--- src/rtl/fetch.sv ---
// Instruction fetch stage with IF/ID pipeline register and a one-entry skid
// buffer that catches the word returning from imem while decode is stalled.
module fetch #(
  parameter logic [31:0] RESET_ADDR = 32'h0000_0000,
  parameter logic [31:0] NOP_INST   = 32'h0000_0013
) (
  input  logic        i_clk,
  input  logic        i_rst,
  input  logic        i_hold,
  input  logic        i_redirect,
  input  logic [31:0] i_redirect_pc,
  output logic        o_imem_ren,
  output logic [31:0] o_imem_raddr,
  input  logic [31:0] i_imem_rdata,
  output logic [31:0] o_inst,
  output logic [31:0] o_pc,
  output logic [31:0] o_nxt_pc,
  output logic        o_vld,
  output logic        o_misalign
);

  logic [31:0] pc_q, pc_d;
  logic        infl_q, infl_d;
  logic [31:0] infl_pc_q, infl_pc_d;
  logic        skid_vld_q, skid_vld_d;
  logic [31:0] skid_inst_q, skid_inst_d;
  logic [31:0] skid_pc_q, skid_pc_d;

  logic        req_en;
  logic [31:0] req_pc;

  logic        vld_d;
  logic [31:0] inst_d, pc_out_d, nxt_pc_d;
  logic        mis_d;

  // Request side: redirect beats hold, hold suppresses the request entirely.
  always_comb begin
    // NOTE: every signal gets a default first so no path leaves it unassigned,
    // which would otherwise infer a latch.
    req_en    = 1'b0;
    req_pc    = pc_q;
    pc_d      = pc_q;
    infl_d    = 1'b0;
    infl_pc_d = infl_pc_q;
    if (i_redirect) begin
      req_en = 1'b1;
      req_pc = i_redirect_pc;
    end else if (!i_hold) begin
      req_en = 1'b1;
      req_pc = pc_q;
    end
    if (req_en) begin
      pc_d      = req_pc + 32'd4;
      infl_d    = 1'b1;
      infl_pc_d = req_pc;
    end
  end

  assign o_imem_ren   = req_en & ~i_rst;
  assign o_imem_raddr = {req_pc[31:2], 2'b00};

  // IF/ID and skid update; the skid always drains before fresh memory data.
  always_comb begin
    vld_d       = o_vld;
    inst_d      = o_inst;
    pc_out_d    = o_pc;
    nxt_pc_d    = o_nxt_pc;
    mis_d       = o_misalign;
    skid_vld_d  = skid_vld_q;
    skid_inst_d = skid_inst_q;
    skid_pc_d   = skid_pc_q;
    if (i_redirect) begin
      vld_d      = 1'b0;
      inst_d     = NOP_INST;
      mis_d      = 1'b0;
      skid_vld_d = 1'b0;
    end else if (i_hold) begin
      if (infl_q) begin
        skid_vld_d  = 1'b1;
        skid_inst_d = i_imem_rdata;
        skid_pc_d   = infl_pc_q;
      end
    end else if (skid_vld_q) begin
      vld_d    = 1'b1;
      inst_d   = skid_inst_q;
      pc_out_d = skid_pc_q;
      nxt_pc_d = skid_pc_q + 32'd4;
      mis_d    = |skid_pc_q[1:0];
      if (infl_q) begin
        skid_inst_d = i_imem_rdata;
        skid_pc_d   = infl_pc_q;
      end else begin
        skid_vld_d = 1'b0;
      end
    end else if (infl_q) begin
      vld_d    = 1'b1;
      inst_d   = i_imem_rdata;
      pc_out_d = infl_pc_q;
      nxt_pc_d = infl_pc_q + 32'd4;
      mis_d    = |infl_pc_q[1:0];
    end else begin
      vld_d  = 1'b0;
      inst_d = NOP_INST;
      mis_d  = 1'b0;
    end
  end

  // NOTE: sequential state uses non-blocking assignments so every register
  // samples the pre-edge values regardless of statement order.
  always_ff @(posedge i_clk or posedge i_rst) begin
    if (i_rst) begin
      pc_q        <= RESET_ADDR;
      infl_q      <= 1'b0;
      infl_pc_q   <= 32'd0;
      skid_vld_q  <= 1'b0;
      skid_inst_q <= NOP_INST;
      skid_pc_q   <= 32'd0;
      o_vld       <= 1'b0;
      o_inst      <= NOP_INST;
      o_pc        <= 32'd0;
      o_nxt_pc    <= 32'd0;
      o_misalign  <= 1'b0;
    end else begin
      pc_q        <= pc_d;
      infl_q      <= infl_d;
      infl_pc_q   <= infl_pc_d;
      skid_vld_q  <= skid_vld_d;
      skid_inst_q <= skid_inst_d;
      skid_pc_q   <= skid_pc_d;
      o_vld       <= vld_d;
      o_inst      <= inst_d;
      o_pc        <= pc_out_d;
      o_nxt_pc    <= nxt_pc_d;
      o_misalign  <= mis_d;
    end
  end

  // A held cycle never issues a request, so a second word cannot arrive
  // while the skid is still occupied.
  always @(posedge i_clk) begin
    if (!i_rst && !i_redirect && i_hold && infl_q)
      assert (!skid_vld_q) else $error("fetch: skid overflow");
  end

endmodule

--- config.mk ---
export PLATFORM = ihp-sg13g2
export DESIGN_NAME = fetch
export DESIGN_NICKNAME = d
export VERILOG_FILES = /design/src/rtl/fetch.sv
export SDC_FILE = /design/constraint.sdc
export NUM_CORES = 1
export LEC_CHECK = 0
export BUFFER_PORTS_ARGS = -buffer_cell sg13g2_buf_2
export CAP_MARGIN = 20
export CELL_PAD_IN_SITES_DETAIL_PLACEMENT = 1
export CELL_PAD_IN_SITES_GLOBAL_PLACEMENT = 1
export CORE_MARGIN = 20
export CORE_UTILIZATION = 46
export DETAILED_ROUTE_END_ITERATION = 10
export PLACE_DENSITY = 0.86
export REMOVE_ABC_BUFFERS = 1
export SETUP_SLACK_MARGIN = 0.05
export SKIP_CTS_REPAIR_TIMING = 1
export SYNTH_ARGS = -nofsm -noshare
export SYNTH_HDL_FRONTEND = slang
export SYNTH_SLANG_ARGS = --single-unit
export TNS_END_PERCENT = 100
--- constraint.sdc ---
create_clock -name i_clk -period 6.2 [get_ports i_clk]
set_input_delay 0.62 -clock i_clk [delete_from_list [all_inputs] [get_ports i_clk]]
set_output_delay 0.62 -clock i_clk [all_outputs]
set_load 0.01 [all_outputs]
==> results of run 1 <==
[cell usage after synthesis (20+ instances only)]
cell type / instances / area (sq um)
o21ai_1: 99 / 898
and2_1: 20 / 181
nand2_1: 112 / 813
mux2_1: 156 / 2830
a22oi_1: 37 / 401
buf_2: 23 / 209
nand3_1: 24 / 218
dfrbpq_1: 224 / 11000
xor2_1: 23 / 334
xnor2_1: 31 / 450
a21oi_1: 40 / 363
nor2_1: 41 / 298
buf_1: 55 / 399
nand4_1: 24 / 261
inv_1: 23 / 125
[registers in the layout, indices dropped and copies added, names as in the netlist, 30 cells and up]
name and count:
o_pc 32, o_inst 32, pc_q 32, infl_pc_q 30
skid_inst_q 32, o_nxt_pc 30, skid_pc_q 32
[layer usage]
metal,up-vias,share of wire (%),track usage (%)
Metal5,-,0,0
Metal3,147,42,14.2
Metal2,4077,56,25.0
Metal1,4222,-,-
Metal4,0,2.4,0.185
[report_power, final]
part           internal (mW)  switching (mW)
registers               2.30           0.124
logic                  0.289           0.311
clock network          0.712           0.409
total                   3.30           0.843
[final timing paths]
path                              start          endpoint  slack [ns]  depth (start not counted)
hold reg to reg            o_nxt_pc[14]      o_nxt_pc[14]        0.28                          2
max in group asynchronous         i_rst      o_nxt_pc[12]        4.40                          7
setup / recovery             i_redirect  o_imem_raddr[30]        3.28                          9
min in group asynchronous         i_rst        o_inst[20]        0.63                          2
hold / removal             o_nxt_pc[14]      o_nxt_pc[14]        0.28                          2
setup reg to reg             skid_vld_q      o_nxt_pc[24]        3.82                         10
[worst max-delay path: cells and delay by family]
family | cells | cell delay (ns)
mux | 1 | 0.26
buf+inv | 8 | 1.42
[cells by family (layout without fill, tap and decap cells)]
| logic type | after synthesis | after routing | share of synthesized area, % |
|---|---|---|---|
| compound gates | 187 | 187 | 9.09 |
| xor+xnor | 54 | 54 | 3.96 |
| buf+inv | 111 | 370 | 5.26 |
| flops | 224 | 224 | 55.4 |
| mux | 156 | 156 | 14.3 |
| other cells | 1 | 2 | 0.0366 |
| simple gates | 281 | 281 | 12.0 |
[stage by stage]
step	area, sq um	utilization (%)
after floorplan	18900	-
after global placement	21500	50.9
after detailed placement	21500	50.9
after CTS	22900	54.2
after global routing	22900	54.2
final	22900	54.2
[cell type report]
class / count / area share (%)
clock buffers: 33 / 6.05
inverters: 23 / 0.546
multi-input cells: 678 / 34.0
flip-flops and latches: 224 / 47.9
tie cells: 2 / 0.0633
repair buffers: 314 / 11.5
==> run_results.csv, run 1 <==
group,metric,value,unit
critical_path,critPathKind,"in2out",
sta,whs,0.281,ns
run,max_cap_viol_count,0,
sta,max_freq,0.343,GHz
sta,hold_violations,0,
sta,tightest_slew,0.484,ns
synth,synth-seq-cells,224,
die,die_y,248,microns
critical_path,required,5.58,ns
sta,drv_fanout,0,
clock_network,clk_pin_slew,0.02,ns
sta,fin_tns_setup,0,ns
critical_path,path_common_cell,"buf_1",
critical_path,critPathMaxStageDelay,0.26,ns
outcome,status,"finished clean",
synth,syn_area,0.0198,sq mm
critical_path,startpoint_type,"input port",
sta,timing.final.crit_period,2.92,ns
final_layout,layout_commonest_cell,"dfrbpq_1",
global_route,grt_max_degree,9,
synth,yosysWarnings,1,
critical_path,slowest_stage,"mux2_1",
global_route,grt_util_all_layers,9.53,%
power_and_ir_drop,p_leak,1250,nW
sta,fin_crit_sh,47.1,%
power_and_ir_drop,vdd_ir_drop_max,4590,uV
die,fp.dieArea,0.0613,sq mm
worst_hold_path,hold_class,"reg2reg",
die,taps,0,
placement,pre_cts_slack,3.27,ns
final_layout,syn_to_final_growth,15.7,%
global_route,antenna_found_initial,0,
route,wl_per_cell,35.5,microns
final_layout,diodes,0,
sta,skew,0.00945,ns
synth,syn_avg_cell_area,19.5,sq um
sta,setup_violations,0,
die,row_count,54,
die,io_pins,199,
global_route,grt_pass1_wl,67900,microns
global_route,grt_pass1_vias,8912,
final_layout,seqCellArea,0.0110,sq mm
placement,gp_congestion,0.545,
final_layout,most-common-layout-cells,"dfrbpq_1, buf_2, mux2_1",
critical_path,cp_data_arrival_time,2.30,ns
synth,ys_seq_area_share,55.4,%
final_layout,fin_nets,1344,
final_layout,drive_gt1_share,18.1,%
final_layout,fillCellCount,2661,
route,route.metal4.wl,1070,microns
placement,dp_hpwl,35700,microns
route,wl,45300,microns
clock_network,clock_latency,0.31,ns
critical_path,path_max_fanout,8,
global_route,grt_overflow,0,
route,wl_metal2,25200,microns
die,start_util,46.8,%
route,route.metal3.wl,19000,microns
die,die_w,248,microns
placement,dp.cells,1241,
route,drtPass1Iterations,5,
clock_network,clock-root-buffer,"buf_8",
synth,synthDistinctLibCells,30,
route,drt_iter0_drc,367,
route,drc_errors,0,
sta,rsz0062_at_grt,"no",
route,ant_nets,0,
clock_network,clk_path_buf_depth,3,
power_and_ir_drop,power,4.15,mW
sta,slew_headroom,80.7,%
die,core_area,0.0423,sq mm
route,via_per_inst,6.63,
sta,layout_setup_ws,3.28,ns
clock_network,h-tree-depth,2,
synth,syn_inst,1014,
final_layout,fin_cells,1274,
placement,portBuffers,196,
critical_path,setup.worst_path.end_class,"primary output",
critical_path,crit_chain,"buf_2 -> buf_1 -> buf_1 -> buf_1 -> buf_1 -> buf_1 -> buf_1 -> mux2_1 -> buf_2",
power_and_ir_drop,powerDensity,181,mW/mm^2
sta,drv_slew,0,
final_layout,multi_input_area,0.00780,sq mm
clock_network,cts_made_buffers,33,
clock_network,cts_sinks,224,
clock_network,cts_tree,"done",
synth,synth_flop_cell,"dfrbpq_1",
route,vias,8446,
Power figures use the tool's default switching activity.
==> run 2: changes to the inputs <==
--- a/config.mk
+++ b/config.mk
@@ -10,9 +10,9 @@
 export CELL_PAD_IN_SITES_DETAIL_PLACEMENT = 1
 export CELL_PAD_IN_SITES_GLOBAL_PLACEMENT = 1
 export CORE_MARGIN = 20
-export CORE_UTILIZATION = 46
+export CORE_UTILIZATION = 42
 export DETAILED_ROUTE_END_ITERATION = 10
-export PLACE_DENSITY = 0.86
+export PLACE_DENSITY = 0.82
 export REMOVE_ABC_BUFFERS = 1
 export SETUP_SLACK_MARGIN = 0.05
 export SKIP_CTS_REPAIR_TIMING = 1
==> constraint.sdc (replaced) <==
create_clock -name i_clk -period 2.4 [get_ports i_clk]
set_input_delay 0.24 -clock i_clk [delete_from_list [all_inputs] [get_ports i_clk]]
set_output_delay 0.24 -clock i_clk [all_outputs]
set_load 0.01 [all_outputs]
==> run 2 against run 1 <==
Against the previous run:
- first-iteration DRC count is 4.4% higher
- count of clock-buffer cells in the layout stayed put
- setup slack worse by 2.8 ns
- hold slack worse by 0.19 ns
- non-clock buffer count is 13 higher
- largest cell class unchanged
- largest power group unchanged
- highest routed layer unchanged
==> run_results.csv, run 2 (same netlist as run 1, synthesis figures left out) <==
group,metric,value,unit
critical_path,required,2.59,ns
route,drtPass1Iterations,4,
final_layout,seqCellArea,0.0110,sq mm
final_layout,most-common-layout-cells,"dfrbpq_1, buf_2, mux2_1",
placement,dp_hpwl,35700,microns
critical_path,slowest_stage,"nor3_2",
sta,fin_crit_sh,80.1,%
route,drc_errors,0,
route,drt_iter0_drc,383,
sta,rsz0062_at_grt,"no",
global_route,grt_util_all_layers,8.77,%
power_and_ir_drop,vdd_ir_drop_max,6790,uV
final_layout,fillCellCount,2945,
run,max_cap_viol_count,0,
clock_network,clock_latency,0.30,ns
placement,portBuffers,196,
sta,max_freq,0.520,GHz
worst_hold_path,hold_class,"in2reg",
critical_path,crit_chain,"buf_2 -> buf_1 -> buf_4 -> mux2_1 -> and2_1 -> nand3_1 -> nor3_2 -> mux2_1 -> nand2b_1",
sta,slew_headroom,76.5,%
die,die_w,257,microns
global_route,grt_pass1_wl,67200,microns
global_route,grt_overflow,0,
die,core_area,0.0459,sq mm
critical_path,critPathKind,"reg2reg",
critical_path,cp_data_arrival_time,2.11,ns
power_and_ir_drop,p_clk_share,27.0,%
final_layout,layout_commonest_cell,"dfrbpq_1",
final_layout,multi_input_area,0.00780,sq mm
route,vias,8438,
final_layout,syn_to_final_growth,16.3,%
critical_path,crit_family,"simple AND/OR/NAND/NOR gates",
die,row_count,56,
die,fp.dieArea,0.0662,sq mm
power_and_ir_drop,p_leak,1460,nW
placement,gp_congestion,0.551,
final_layout,drive_gt1_share,19.0,%
power_and_ir_drop,p_int,8.54,mW
sta,whs,0.0903,ns
sta,timing.final.crit_period,1.92,ns
die,taps,0,
route,via_per_inst,6.56,
clock_network,cts_sinks,224,
die,die_y,257,microns
sta,drv_fanout,0,
power_and_ir_drop,switching_share,20.2,%
clock_network,cts_made_buffers,33,
route,wl,45000,microns
power_and_ir_drop,p_switching,2.16,mW
route,ant_nets,0,
clock_network,clk_path_buf_depth,3,
critical_path,path_common_cell,"mux2_1",
final_layout,diodes,0,
global_route,grt_max_degree,9,
clock_network,clock-root-buffer,"buf_8",
power_and_ir_drop,pwr-share-seq,58.5,%
global_route,antenna_found_initial,0,
final_layout,fin_nets,1357,
sta,setup_violations,0,
global_route,grt_pass1_vias,9031,
clock_network,cts_tree,"done",
clock_network,clk_pin_slew,0.03,ns
outcome,status,"finished clean",
sta,drv_slew,0,
sta,fin_tns_setup,0,ns
route,wl_per_cell,34.9,microns
power_and_ir_drop,comb_power_share,14.5,%
critical_path,path_max_fanout,8,
die,io_pins,199,
critical_path,setup.worst_path.end_class,"register",
critical_path,critPathMaxStageDelay,0.34,ns
die,start_util,43.2,%
sta,hold_violations,0,
power_and_ir_drop,powerDensity,464,mW/mm^2
sta,skew,0.00786,ns
critical_path,critPathBufInv,3,
critical_path,startpoint_type,"register",
clock_network,h-tree-depth,2,
sta,tightest_slew,0.589,ns
## run 2: changes by cell type in the layout (fill, tap and decap cells not counted)
cell   change
buf_4      +1
buf_2     +12
## run 2: power groups by stage
stage	Combinational [mW]	Sequential [mW]	Clock, mW
final	1.55	6.26	2.89
after global routing	1.70	6.32	3.03
after detailed placement	1.56	6.29	0
after CTS	1.57	6.26	2.91
after floorplan	0.843	6.34	0
after global placement	1.51	6.27	0
## run 2: path summary, 6_finish.rpt
path / startpoint / to / slack [ns] / depth (start not counted)
worst max-delay path: skid_vld_q / o_nxt_pc[24] / 0.48 / 9
worst min-delay path: i_imem_rdata[0] / skid_inst_q[0] / 0.09 / 2
worst max register to register: skid_vld_q / o_nxt_pc[24] / 0.48 / 9
worst min register to register: o_nxt_pc[9] / o_nxt_pc[9] / 0.28 / 2
max in group asynchronous: i_rst / o_pc[2] / 1.31 / 6
min in group asynchronous: i_rst / o_inst[11] / 0.23 / 2
## run 2: metal layers
metal	vias to the layer above	track usage [%]	wire length, microns
Metal5	-	0	0
Metal4	0	0.132	1200
Metal3	122	14.0	20000
Metal2	4069	21.7	23800
Metal1	4247	-	-
## run 2: area by class of cell
type                       count  area share, %
sequential                   224           47.6
timing repair buffer         327           12.0
multi-input combinational    678           33.8
inverter                      23          0.543
tie                            2         0.0630
clock buffer                  33           6.02
## run 2: worst register-to-register path, stage delays in order, from the launching register on
cell	delay, ns
dfrbpq_1	0.22
buf_2	0.17
buf_1	0.17
buf_4	0.16
mux2_1	0.16
and2_1	0.13
nand3_1	0.16
nor3_2	0.34
mux2_1	0.24
nand2b_1	0.07
## run 2: through the flow
stage	std cells	instance area (sq um)	util (%)	setup slack (ns)	power, mW
detailed placement	1254	21700	47.2	0.352	7.85
global placement	1254	21700	47.2	0.448	7.78
global route	1287	23100	50.2	0.318	11.1
floorplan	927	18900	-	-1.84	7.18
CTS	1287	23100	50.2	0.459	10.7
finish	1287	23100	50.2	0.478	10.7
==> run 3: changes to the inputs <==
==> constraint.sdc (replaced) <==
create_clock -name i_clk -period 1.6 [get_ports i_clk]
set_input_delay 0.16 -clock i_clk [delete_from_list [all_inputs] [get_ports i_clk]]
set_output_delay 0.16 -clock i_clk [all_outputs]
set_load 0.01 [all_outputs]
==> run 3 against run 2 <==
Against the previous run:
- hold slack got worse by 0.035 ns
- global-route usage up 0.24 points
- via count rose by 3.4%
- critical path depth grew 3
- setup slack worse by 0.39 ns
- sequential share of layout area fell by 2.2 points
- utilization up 2.4 points
- count of clock-buffer cells in the layout stayed put
- critical endpoint is now o_nxt_pc[25]
- largest cell class unchanged
==> run_results.csv, run 3 (same netlist as run 1, synthesis figures left out) <==
group,metric,value,unit
clock_network,clk_path_buf_depth,3,
power_and_ir_drop,switching_share,20.3,%
die,die_w,257,microns
sta,timing.final.crit_period,1.51,ns
worst_hold_path,hold_class,"in2reg",
sta,drv_slew,0,
global_route,grt_util_all_layers,9.01,%
power_and_ir_drop,comb_power_share,15.5,%
final_layout,fillCellCount,2912,
route,vias,8722,
sta,rsz0062_at_grt,"yes",
clock_network,cts_tree,"done",
route,wl_metal2,26000,microns
placement,dp_hpwl,36700,microns
critical_path,path_max_fanout,8,
sta,hold_violations,0,
critical_path,critPathKind,"reg2reg",
sta,fin_crit_sh,94.4,%
die,core_area,0.0459,sq mm
global_route,grt_pass1_wl,69000,microns
power_and_ir_drop,powerDensity,672,mW/mm^2
sta,tightest_slew,0.319,ns
critical_path,reg2reg_depth,12,
sta,setup_violations,0,
global_route,grt_overflow,0,
route,route.metal4.wl,908,microns
placement,placed_area,0.0224,sq mm
placement,gp_congestion,0.553,
die,fp.dieArea,0.0662,sq mm
final_layout,drive_gt1_share,21.7,%
clock_network,h-tree-depth,2,
final_layout,layout_commonest_cell,"buf_2",
route,wl_per_cell,34.0,microns
placement,pre_cts_slack,-0.0266,ns
sta,skew,0.0117,ns
die,start_util,43.2,%
worst_hold_path,hold_depth,2,
sta,whs,0.0555,ns
global_route,grt_pass1_vias,9178,
die,io_pins,199,
final_layout,fin_cells,1374,
placement,portBuffers,196,
critical_path,required,1.78,ns
sta,max_freq,0.662,GHz
power_and_ir_drop,pwr-share-seq,57.9,%
power_and_ir_drop,p_int,12.9,mW
critical_path,cp_data_arrival_time,1.69,ns
power_and_ir_drop,power,16.2,mW
route,top_layer_used,"Metal4",
final_layout,syn_to_final_growth,21.9,%
sta,slew_headroom,87.3,%
route,drt_iter0_drc,396,
run,max_cap_viol_count,0,
route,route.metal3.wl,19800,microns
clock_network,clk_pin_slew,0.03,ns
final_layout,diodes,0,
final_layout,multi_input_area,0.00785,sq mm
die,row_count,56,
critical_path,setup.worst_path.end_class,"register",
route,ant_nets,0,
placement,dp.cells,1317,
global_route,grt_max_degree,9,
critical_path,startpoint_type,"register",
clock_network,cts_sinks,224,
power_and_ir_drop,p_clk_share,26.7,%
power_and_ir_drop,vdd_ir_drop_max,10500,uV
die,taps,0,
route,wl,46700,microns
power_and_ir_drop,p_switching,3.29,mW
sta,layout_setup_ws,0.0902,ns
route,drtPass1Iterations,4,
sta,drv_fanout,0,
final_layout,fin_nets,1444,
global_route,antenna_found_initial,0,
route,drc_errors,0,
final_layout,fin_util,52.6,%
outcome,status,"finished clean",
final_layout,seqCellArea,0.0110,sq mm
clock_network,clock_latency,0.31,ns
final_layout,stdcell_area,0.0242,sq mm
final_layout,most-common-layout-cells,"buf_2, dfrbpq_1, buf_1",
power_and_ir_drop,p_leak,1410,nW
die,die_y,257,microns
clock_network,cts_made_buffers,33,
route,via_per_inst,6.35,
clock_network,clock-root-buffer,"buf_8",
sta,fin_tns_setup,0,ns
==> run 3: changes by cell type in the layout (fill, tap and decap cells not counted), sizes merged <==
cell / change
buf: +84
dlygate4sd3: +3
==> run 3: layer usage <==
layer	up-vias	track usage, %
Metal5	-	0
Metal2	4178	23.3
Metal3	119	13.7
Metal4	0	0.0923
Metal1	4425	-
==> run 3: final cells by class <==
cell class                 count  area share (%)
timing repair buffer         414            15.7
clock buffer                  33            5.75
tie                            2          0.0601
multi-input combinational    678            32.5
inverter                      23           0.526
sequential                   224            45.4
==> run 3: power by group through the flow <==
stage               Sequential (mW)  Clock, mW  Combinational, mW
floorplan                      9.51          0               1.26
global placement               9.40          0               2.36
detailed placement             9.44          0               2.45
CTS                            9.39       4.36               2.47
global route                   9.48       4.57               2.74
finish                         9.39       4.33               2.51
==> run 3: worst max-delay path, cell delays in order (launching register included) <==
cell and delay (ns):
dfrbpq_2 0.19, buf_8 0.09, buf_16 0.09, buf_4 0.09
nand2b_1 0.10, o21ai_1 0.13, buf_2 0.12, nand2_1 0.08
nor3_2 0.15, buf_8 0.12, buf_1 0.08, nand2b_1 0.08
nand3_1 0.07
==> run 3: worst paths after layout <==
path	start	to	slack, ns
max in group asynchronous	i_rst	o_pc[22]	0.78
worst min register to register	o_nxt_pc[9]	o_nxt_pc[9]	0.28
worst min-delay path	i_redirect_pc[0]	pc_q[0]	0.06
min in group asynchronous	i_rst	skid_inst_q[18]	0.42
worst max register to register	skid_vld_q	o_nxt_pc[25]	0.09
worst max-delay path	skid_vld_q	o_nxt_pc[25]	0.09
